==> src/rtl/gate_sync_strobe.sv <==
// Gate-pin front end: synchronises data and gate pins, debounces the gate, and emits a load strobe with captured data.
// Latency: CE rises SYNC_STAGES+DEBOUNCE_CYCLES edges after GATE is first sampled high; O and LEVEL are registered.
// Backpressure: none; CE is a single-cycle strobe and downstream loaders must accept it on the cycle it is high.
module gate_sync_strobe #(
    parameter int WIDTH           = 4,
    parameter int SYNC_STAGES     = 2,
    parameter int DEBOUNCE_CYCLES = 16
) (
    input  logic             CLK,
    input  logic             RESETN,
    input  logic [WIDTH-1:0] I,
    input  logic             GATE,
    output logic [WIDTH-1:0] O,
    output logic             CE,
    output logic             LEVEL
);

    // The counter only has to reach DEBOUNCE_CYCLES-1 before the ARM state is left, so it never wraps.
    localparam int CNT_W = (DEBOUNCE_CYCLES > 1) ? $clog2(DEBOUNCE_CYCLES) : 1;
    localparam logic [CNT_W-1:0] CNT_LAST = CNT_W'(DEBOUNCE_CYCLES - 1);

    typedef enum logic [1:0] {
        ST_LOW    = 2'd0,
        ST_ARM_HI = 2'd1,
        ST_HIGH   = 2'd2,
        ST_ARM_LO = 2'd3
    } state_t;

    logic [WIDTH-1:0]       data_sync [SYNC_STAGES];
    logic [SYNC_STAGES-1:0] gate_sync;
    logic [WIDTH-1:0]       data_s;
    logic                   gate_s;

    state_t                 state;
    logic [CNT_W-1:0]       cnt;

    assign data_s = data_sync[SYNC_STAGES-1];
    assign gate_s = gate_sync[SYNC_STAGES-1];

    // Synchroniser chains for the asynchronous data and gate pins.
    always_ff @(posedge CLK) begin
        if (!RESETN) begin
            gate_sync <= '0;
            for (int k = 0; k < SYNC_STAGES; k++) begin
                data_sync[k] <= '0;
            end
        end else begin
            gate_sync    <= {gate_sync[SYNC_STAGES-2:0], GATE};
            data_sync[0] <= I;
            for (int k = 1; k < SYNC_STAGES; k++) begin
                data_sync[k] <= data_sync[k-1];
            end
        end
    end

    // Debounce FSM with registered level, strobe and captured data word.
    always_ff @(posedge CLK) begin
        if (!RESETN) begin
            state <= ST_LOW;
            cnt   <= '0;
            O     <= '0;
            CE    <= 1'b0;
            LEVEL <= 1'b0;
        end else begin
            CE <= 1'b0;
            case (state)
                ST_LOW: begin
                    if (gate_s) begin
                        state <= ST_ARM_HI;
                        cnt   <= '0;
                    end
                end
                ST_ARM_HI: begin
                    if (!gate_s) begin
                        // Glitch shorter than the debounce window: back to idle, no strobe.
                        state <= ST_LOW;
                    end else if (cnt == CNT_LAST) begin
                        state <= ST_HIGH;
                        LEVEL <= 1'b1;
                        CE    <= 1'b1;
                        O     <= data_s;
                    end else begin
                        cnt <= cnt + CNT_W'(1);
                    end
                end
                ST_HIGH: begin
                    if (!gate_s) begin
                        state <= ST_ARM_LO;
                        cnt   <= '0;
                    end
                end
                ST_ARM_LO: begin
                    if (gate_s) begin
                        // Short release: stay logically high and do not retrigger.
                        state <= ST_HIGH;
                    end else if (cnt == CNT_LAST) begin
                        state <= ST_LOW;
                        LEVEL <= 1'b0;
                    end else begin
                        cnt <= cnt + CNT_W'(1);
                    end
                end
                default: begin
                    state <= ST_LOW;
                    LEVEL <= 1'b0;
                end
            endcase
        end
    end

endmodule

==> config.mk <==
export PLATFORM = ihp-sg13g2
export DESIGN_NAME = gate_sync_strobe
export DESIGN_NICKNAME = d
export VERILOG_FILES = /design/src/rtl/gate_sync_strobe.sv
export SDC_FILE = /design/constraint.sdc
export NUM_CORES = 1
export LEC_CHECK = 0
export BUFFER_PORTS_ARGS = -buffer_cell sg13g2_buf_2
export CELL_PAD_IN_SITES_DETAIL_PLACEMENT = 0
export CELL_PAD_IN_SITES_GLOBAL_PLACEMENT = 1
export CORE_AREA = 24 24 87 90
export CTS_BUF_LIST = sg13g2_buf_16
export DETAILED_ROUTE_END_ITERATION = 7
export DIE_AREA = 0 0 111 114
export PLACE_DENSITY_LB_ADDON = 0.15
export SYNTH_ARGS = -nofsm -noshare
export SYNTH_HDL_FRONTEND = slang
export SYNTH_SLANG_ARGS = --single-unit
==> constraint.sdc <==
create_clock -name CLK -period 1.3 [get_ports CLK]
set_clock_uncertainty 0.1 [all_clocks]
set_input_delay 0.13 -clock CLK [delete_from_list [all_inputs] [get_ports CLK]]
set_output_delay 0.13 -clock CLK [all_outputs]
set_load 0.01 [all_outputs]
==> results_dict.tcl, run 1 <==
set metrics [dict create \
    status "complete, no violations" \
    timing.rr.start "cnt[0]" \
    clk_pin_slew_ps 20 \
    dpl_cell_area_um2 1890 \
    p_comb_frac 0.020 \
    synth.top_cell.area_share 0.660 \
    netlist_instances 81 \
    die_x_um 111 \
    crit_chain "and4_2 > and3_1 > buf_1 > nand2b_1 > a21oi_1" \
    synth_area_leader_cell "dfrbpq_1" \
    fin_crit_ps 1110 \
    cts_resized 0 \
    root_buffer "buf_16" \
    grt_pass1_wl_mm 3.55 \
    cp_max_fo 6 \
    min_period_over_period 0.857 \
    antenna_found_initial 0 \
    cp_data_required_time_ps 1210 \
    io_pins 13 \
    p_clk_frac 0.439 \
    cts.hold.buffers_added 0 \
    criticalPathCategory "register to register" \
    cts_setup_buffers 0 \
    drtIter0Drc 37 \
    setup_viol 0 \
    yosysUniqueCellTypes 23 \
    vias 589 \
    hold_viol 0 \
    row_count 16 \
    worst_pin_slew_ps 185 \
    drt_wl_total_mm 2.12 \
    synth_area_leaders "dfrbpq_1, and2_1, a21oi_1, nand2b_1, nand2_1" \
    cp-start-kind "register" \
    worstPathArrival_ps 1020 \
    cpMaxStageDelayCell "dfrbpq_1" \
    syn_to_final_growth_pct 30.0 \
    num-fill-cells 217 \
    fin_tns_setup_ps 0 \
    dpl.hpwl_mm 1.56 \
    switching_share 0.130 \
    cts_buffer_depth 2 \
    cts_tree "built" \
    drc_errors 0 \
    dieArea_um2 12700 \
    pwr-share-seq 0.540 \
    fin_util 0.558 \
    port_buffers 12 \
    fin_cells 122 \
    grt_pass1_vias 616 \
    nWellTaps 0 \
    slowest_delay_ps 220 \
    p_int_mw 1.52 \
    min_from "I[3]" \
    p_sw_uw 227 \
    first_pass_iters 4 \
    ys.warnings.count 1 \
    synth-seq-area-share 0.660 \
    routabilityCongestion 0.486 \
    peakVddDrop_uv 5960 \
    track_usage 0.0267 \
    routedWlPerCell_um 17.3 \
    cts_buffers 5 \
    ys_ff_latch 22 \
    grt_setup_unrepaired "no" \
    p_leak_nw 115 \
    fmaxAchievable_ghz 0.898 \
    worstHoldPathType "input port to register" \
    cts_sinks 22 \
    endpoint_kind "register" \
    gr-total-overflow 0 \
    power_density_nw_per_um2 821 \
    htree_num_levels 2 \
    grt_max_degree 9 \
    max_slew_margin 0.926 \
    regArea_um2 1080 \
    fin_nets 129 \
    ant_nets 0 \
    stdcell_area_um2 2120 \
    avgViaCountPerCell 4.83 \
    diodes 0 \
    max-cap-violations 0 \
    syn_area_um2 1630 \
    die_y_um 114 \
    drive_gt1_frac 0.148 \
    multi_input_area_um2 495 \
    clk_latency_ps 130 \
    dp.cells 115 \
    core_um2 3800 \
    r2r_slack_ps 190 \
    start_util 0.429 \
    maxSlewViolCount 0 \
    crit_start "cnt[0]" \
    drv_fanout 0 \
    postSynthAreaPerCell_um2 20.2 \
]
==> synth_stat cells <==
library cell and n:
a21o_1 1, a21oi_1 10, a221oi_1 1, a22oi_1 1
and2_1 13, and3_1 1, and4_2 1, buf_1 1
buf_8 1, dfrbpq_1 22, inv_1 4, nand2_1 6
nand2b_1 6, nand3_1 1, nand3b_1 1, nor2_1 1
nor2b_1 1, nor3_1 1, o21ai_1 4, or2_1 1
tiehi 1, xnor2_1 1, xor2_1 1
==> per-layer routing <==
| layer | vias up | GRT usage | routed length, um |
|---|---|---|---|
| Metal4 | 0 | 0 | 2 |
| Metal5 | - | 0 | 0 |
| Metal2 | 242 | 0.0629 | 1130 |
| Metal3 | 2 | 0.0460 | 981 |
| Metal1 | 345 | - | - |
==> sequential cells by signal (all words and copies together) (netlist names) <==
| register | count |
|---|---|
| data_sync | 8 |
| O | 4 |
| cnt | 4 |
| gate_sync | 2 |
| state | 2 |
| CE | 1 |
| LEVEL | 1 |
==> path summary, 6_finish.rpt <==
path / endpoint / depth (start not counted)
setup / recovery: O[3] / 5
hold / removal: data_sync[0][3] / 2
setup reg to reg: O[3] / 5
hold reg to reg: data_sync[1][2] / 1
==> layout by cell type (no fill, tap or decap) <==
| cell | count |
|---|---|
| buf_16 | 5 |
| nor2b_1 | 1 |
| tiehi | 22 |
| nand2_1 | 6 |
| and4_2 | 1 |
| buf_2 | 12 |
| dfrbpq_1 | 22 |
| a21oi_1 | 10 |
| nand2b_1 | 6 |
| inv_1 | 6 |
| nor2_1 | 1 |
| a22oi_1 | 1 |
| and3_1 | 1 |
| a221oi_1 | 1 |
| o21ai_1 | 4 |
| buf_1 | 3 |
| nand3_1 | 1 |
| nand3b_1 | 1 |
| xnor2_1 | 1 |
| or2_1 | 1 |
| a21o_1 | 1 |
| nor3_1 | 1 |
| xor2_1 | 1 |
| and2_1 | 13 |
==> through the flow <==
step / setup WS, ps / hold WS (ps) / power, mW
5_1_grt: 93.1 / 44.1 / 1.78
4_1_cts: 186 / 44.8 / 1.76
3_3_place_gp: 203 / 152 / 0.983
3_5_place_dp: 192 / 152 / 0.983
6_report: 187 / 50.8 / 1.74
2_1_floorplan: 342 / 117 / 0.969
==> critical path: cells and delay by family (launching register included) <==
kind	cells	cell delay, ps
flip-flops	1	220
AND/OR/NAND/NOR	3	480
AO/OA/AOI/OAI	1	60
buffers and inverters	1	120
==> kinds of logic (layout without fill, tap and decap cells) <==
| family | count (synthesis) | after routing | share of synthesized area |
|---|---|---|---|
| xor gates and xnor gates | 2 | 2 | 0.0178 |
| AOI/OAI and AO/OA | 17 | 17 | 0.101 |
| and+or+nand+nor | 33 | 33 | 0.184 |
| buffers and inverters | 6 | 26 | 0.0322 |
| DFF | 22 | 22 | 0.660 |
| other | 1 | 22 | 0.00444 |
==> area by class of cell <==
class,count,area share
sequential,22,0.508
multi-input combinational,52,0.233
clock buffer,5,0.107
tie,22,0.0752
timing repair buffer,15,0.0615
inverter,4,0.0103
clock inverter,2,0.00513
==> power by group through the flow <==
stage	registers [mW]	clock network (mW)	logic, mW
floorplan	0.947	0	0.0215
detailed placement	0.948	0	0.0353
finish	0.942	0.766	0.0356
global route	0.943	0.801	0.0407
global placement	0.948	0	0.0351
CTS	0.942	0.780	0.0357
Note: power is estimated with default switching activity, not from simulation.
==> inputs of run 2 (changes only) <==
Settings changed: PLACE_DENSITY from default to 0.81, PLACE_DENSITY_LB_ADDON 0.15 to default, SETUP_SLACK_MARGIN from default to 0.3.
==> run 2 against run 1 <==
- cell count up 6.6%
- clock power up 0.7%
- non-clock buffer count up 8
- maximum frequency up 13%
- largest cell class unchanged
- critical path depth unchanged
- via count up 8.5%
- sequential share of layout area down 2.1 points
- sequential power about the same
- power up 0.41%
- final area up 5.3%
- setup slack better by 130 ps
==> results_dict.tcl, run 2 (synthesized netlist as in run 1, its figures left out) <==
set metrics [dict create \
    fin_crit_ps 986 \
    drv_fanout 0 \
    drive_gt1_frac 0.223 \
    drc_errors 0 \
    io_pins 13 \
    path_depth 5 \
    cts_buffers 5 \
    antenna_found_initial 0 \
    stdcell_area_um2 2240 \
    setup_viol 0 \
    htree_num_levels 2 \
    grt_setup_unrepaired "yes" \
    p_clk_frac 0.440 \
    ant_nets 0 \
    endpoint_kind "register" \
    grt_pass1_vias 687 \
    gr-total-overflow 0 \
    root_buffer "buf_16" \
    crit_start "cnt[1]" \
    track_usage 0.0286 \
    cp_max_fo 8 \
    slowest_delay_ps 200 \
    drt_wl_total_mm 2.29 \
    fin_tns_setup_ps 0 \
    dp.cells 116 \
    die_y_um 114 \
    dpl.hpwl_mm 1.64 \
    start_util 0.429 \
    post-place-ws_ps 207 \
    worst_pin_slew_ps 194 \
    crit_chain "and4_2 > and3_2 > buf_8 > nand2_1 > a21oi_1" \
    p_int_mw 1.52 \
    switching_share 0.133 \
    worstPathArrival_ps 890 \
    status "complete, no violations" \
    core_um2 3800 \
    dieArea_um2 12700 \
    vias 639 \
    port_buffers 12 \
    diodes 0 \
    grt_pass1_wl_mm 3.84 \
    syn_to_final_growth_pct 36.9 \
    fin_cells 130 \
    p_comb_frac 0.021 \
    peakVddDrop_uv 4640 \
    min_period_over_period 0.759 \
    timing.rr.start "cnt[1]" \
    regMostFlops "data_sync" \
    cp-start-kind "register" \
    endpoint "O[0]" \
    hold_viol 0 \
    top_regs "data_sync x8, O x4, cnt x4" \
    worstReg2RegEnd "O[0]" \
    nWellTaps 0 \
    reg2reg_depth 5 \
    final_common_cell "tiehi" \
    row_count 16 \
    grt_max_degree 9 \
    setup_ws_ps 314 \
    path_delay_family "simple AND/OR/NAND/NOR gates" \
    maxSlewViolCount 0 \
    fin_util 0.588 \
    r2r_slack_ps 310 \
    largest_reg_flops 8 \
    clk_latency_ps 130 \
    final_cell_mix "tiehi, dfrbpq_1, and2_1" \
    dpl_cell_area_um2 1890 \
    fin_nets 137 \
    cts_sinks 22 \
    worst-path-buf-inv 1 \
    p_leak_nw 110 \
    max-cap-violations 0 \
    routabilityCongestion 0.480 \
    criticalPathCategory "register to register" \
    fmaxAchievable_ghz 1.01 \
    routedWlPerCell_um 17.6 \
    avgViaCountPerCell 4.92 \
    die_x_um 111 \
    drtIter0Drc 49 \
    fin_hold_ws_ps 51.0 \
    cpMaxStageDelayCell "and4_2" \
    cts_tree "built" \
    max_slew_margin 0.923 \
    total_power_mw 1.75 \
    first_pass_iters 3 \
    cp_data_required_time_ps 1210 \
    pwr-share-seq 0.539 \
    cts_buffer_depth 2 \
    clk_pin_slew_ps 20 \
    worstHoldPathType "input port to register" \
    power_density_nw_per_um2 783 \
    p_sw_uw 233 \
]
==> run 2: changes by cell type in the layout (fill, tap and decap cells not counted), moves of 2 or more <==
cell	delta
buf_1	+6
dfrbpq_2	+5
nand2_2	+2
nand2_1	-2
dfrbpq_1	-5
buf_8	+2
==> run 2: how the worst min path moves through the flow <==
stage | end | cells past startpoint | from
floorplan | data_sync[1][1] | 1 | RESETN
global placement | data_sync[1][2] | 1 | data_sync[0][2]
detailed placement | data_sync[1][3] | 1 | data_sync[0][3]
CTS | data_sync[0][0] | 2 | I[0]
global route | data_sync[0][3] | 2 | I[3]
finish | data_sync[0][0] | 2 | I[0]
==> run 2: repair_timing <==
action,in CTS,in global routing
hold buffers,0,0
gates resized for setup,6,7
setup buffers,2,5
pin swaps,2,5
setup endpoints to repair,5,7
==> run 2: per-layer routing <==
| metal | GRT usage | up-vias | routed length, um |
|---|---|---|---|
| Metal3 | 0.0452 | 4 | 991 |
| Metal2 | 0.0729 | 271 | 1280 |
| Metal5 | 0 | - | 0 |
| Metal4 | 0 | 0 | 23 |
| Metal1 | - | 364 | - |
==> run 2: power groups by stage <==
stage	logic, mW	clock network [mW]	registers [mW]
floorplan	0.0215	0	0.947
global placement	0.0353	0	0.948
detailed placement	0.0359	0	0.948
CTS	0.0360	0.783	0.942
global route	0.0429	0.813	0.944
finish	0.0368	0.771	0.943
==> run 2: cell type report <==
cell class / instances / area, um2
inverters: 4 / 21.8
multi-input cells: 52 / 508
clock buffers: 5 / 227
clock inverters: 2 / 10.9
tie cells: 22 / 160
repair buffers: 23 / 221
flip-flops and latches: 22 / 1090
fillers: 207 / 1570
==> inputs of run 3 (changes only) <==
Settings changed: CORE_AREA 24 24 87 90 to default, CORE_MARGIN from default to 24, CORE_UTILIZATION from default to 40, DIE_AREA 0 0 111 114 to default.
Clock period 1.3 ns to 0.85 ns, I/O delays scaled along.
==> run 3 against run 2 <==
- the flow now finishes with violations (negative setup slack)
- die area down 1.1%
- sequential share of layout area down 3.5 points
- critical path depth unchanged
- non-clock buffer count up 11
- via count up 3.9%
- setup slack worse by 430 ps
- global-route usage up 0.093 points
- sequential cell count unchanged
==> results_dict.tcl, run 3 (synthesized netlist as in run 1, its figures left out) <==
set metrics [dict create \
    endpoint_kind "register" \
    max_slew_margin 0.937 \
    cpMaxStageDelayCell "dfrbpq_2" \
    vias 664 \
    multi_input_area_um2 544 \
    cp_data_required_time_ps 760 \
    dpl.hpwl_mm 1.82 \
    grt_util_metal2 0.0802 \
    die_x_um 112 \
    cts_tree "built" \
    diodes 0 \
    cp-start-kind "register" \
    routabilityCongestion 0.488 \
    total_power_mw 2.70 \
    port_buffers 12 \
    cp_max_fo 3 \
    metal2_length_mm 1.48 \
    worst-path-buf-inv 1 \
    power_density_nw_per_um2 1120 \
    violations "negative setup slack" \
    worstPathArrival_ps 880 \
    drtIter0Drc 36 \
    crit_chain "and4_2 > buf_1 > nand2_1 > o21ai_1 > a21oi_1" \
    fmaxAchievable_ghz 1.04 \
    die_y_um 112 \
    start_util 0.423 \
    final_common_cell "tiehi" \
    clk_pin_slew_ps 20 \
    path_delay_family "simple AND/OR/NAND/NOR gates" \
    use_metal3 0.0426 \
    maxSlewViolCount 0 \
    grt_max_degree 9 \
    syn_to_final_growth_pct 47.7 \
    root_buffer "buf_16" \
    r2r_slack_ps -120 \
    dr_wl_metal3_mm 1.01 \
    cts_buffers 5 \
    wl_metal4_um 22 \
    dp.cells 127 \
    core_um2 3860 \
    grt_busiest_layer "Metal2" \
    regMostFlops "data_sync" \
    max-cap-violations 0 \
    fin_nets 148 \
    avgViaCountPerCell 4.68 \
    worst_pin_slew_ps 158 \
    regArea_um2 1090 \
    fin_cells 142 \
    setup_viol 12 \
    hold_viol 0 \
    slowest_delay_ps 190 \
    nWellTaps 0 \
    largest_reg_flops 8 \
    status "complete, but fails checks" \
    min_period_over_period 1.14 \
    grt_pass1_wl_mm 3.95 \
    setup_ws_ps -115 \
    clk_latency_ps 130 \
    criticalPathCategory "register to register" \
    track_usage 0.0295 \
    peakVddDrop_uv 13400 \
    io_pins 13 \
    dieArea_um2 12500 \
    fin_crit_ps 965 \
    drive_gt1_frac 0.289 \
    cts.hold.buffers_added 0 \
    row_count 16 \
    grt_setup_unrepaired "yes" \
    drt_wl_total_mm 2.51 \
    final_cell_mix "tiehi, dfrbpq_1, buf_1" \
    worstHoldPathType "input port to register" \
    routedWlPerCell_um 17.7 \
    ant_nets 0 \
    first_pass_iters 4 \
    p_leak_nw 107 \
    htree_num_levels 2 \
    grt_pass1_vias 656 \
    gr-total-overflow 0 \
    cts_sinks 22 \
    drc_errors 0 \
    drv_fanout 0 \
    num-fill-cells 202 \
    antenna_found_initial 0 \
    grt_util_metal4 0 \
    top_regs "data_sync x8, O x4, cnt x4" \
    cts_buffer_depth 2 \
]
-- run 3: changes by cell type in the layout (fill, tap and decap cells not counted), moves of 2 or more --
cell / before / now
a21oi_1: 9 / 5
a21oi_2: 1 / 5
buf_1: 9 / 15
buf_2: 12 / 14
buf_8: 2 / 5
nand2_1: 4 / 2
nand2_2: 2 / 4
-- run 3: report_power, final --
part | internal, mW | switching [mW]
Clock | 0.866 | 0.323
Combinational | 0.0353 | 0.0366
Sequential | 1.44 | 0.00758
Total | 2.34 | 0.367
-- run 3: final timing paths --
check                   from               to  cells past startpoint
min reg2reg  data_sync[0][2]  data_sync[1][2]                      1
max reg2reg           cnt[0]            LEVEL                      5
max                   cnt[0]            LEVEL                      5
min                     I[1]  data_sync[0][1]                      2
-- run 3: metal layers --
metal   vias up  share of wire
Metal1      386              -
Metal3        8           0.40
Metal2      270           0.59
Metal5        -              0
Metal4        0         0.0088
-- run 3: layout make-up --
class                   instances  share of cell area
repair buffers                 34               0.147
clock buffers                   5              0.0941
flip-flops and latches         22               0.451
clock inverters                 3             0.00677
inverters                       4             0.00903
tie cells                      22              0.0662
multi-input cells              52               0.226
-- run 3: what timing repair did --
action                                 4_1_cts  5_1_grt
setup endpoints to repair                   18       25
endpoints found under the hold margin        0        0
cloned                                       0        0
resized for setup                            9       14
pin swaps                                    7        5
setup buffers                                3        4
-- run 3: metrics by stage --
stage / TNS (ps) / area (um2) / util / hold WS [ps] / worst slack, ps
after detailed placement: -795 / 1990 / 0.516 / 143 / -116
after floorplan: -425 / 1790 / - / 71.5 / -93.2
after global placement: -535 / 1990 / 0.516 / 141 / -82.9
after CTS: -836 / 2310 / 0.597 / 0.333 / -112
final: -885 / 2410 / 0.625 / 5.15 / -115
after global routing: -1420 / 2410 / 0.625 / 2.34 / -159
-- run 3: worst reg2reg max path, stage by stage (launching register included) --
cell and delay [ps]:
dfrbpq_2 190, and4_2 190, buf_1 100, nand2_1 80
o21ai_1 110, a21oi_1 70
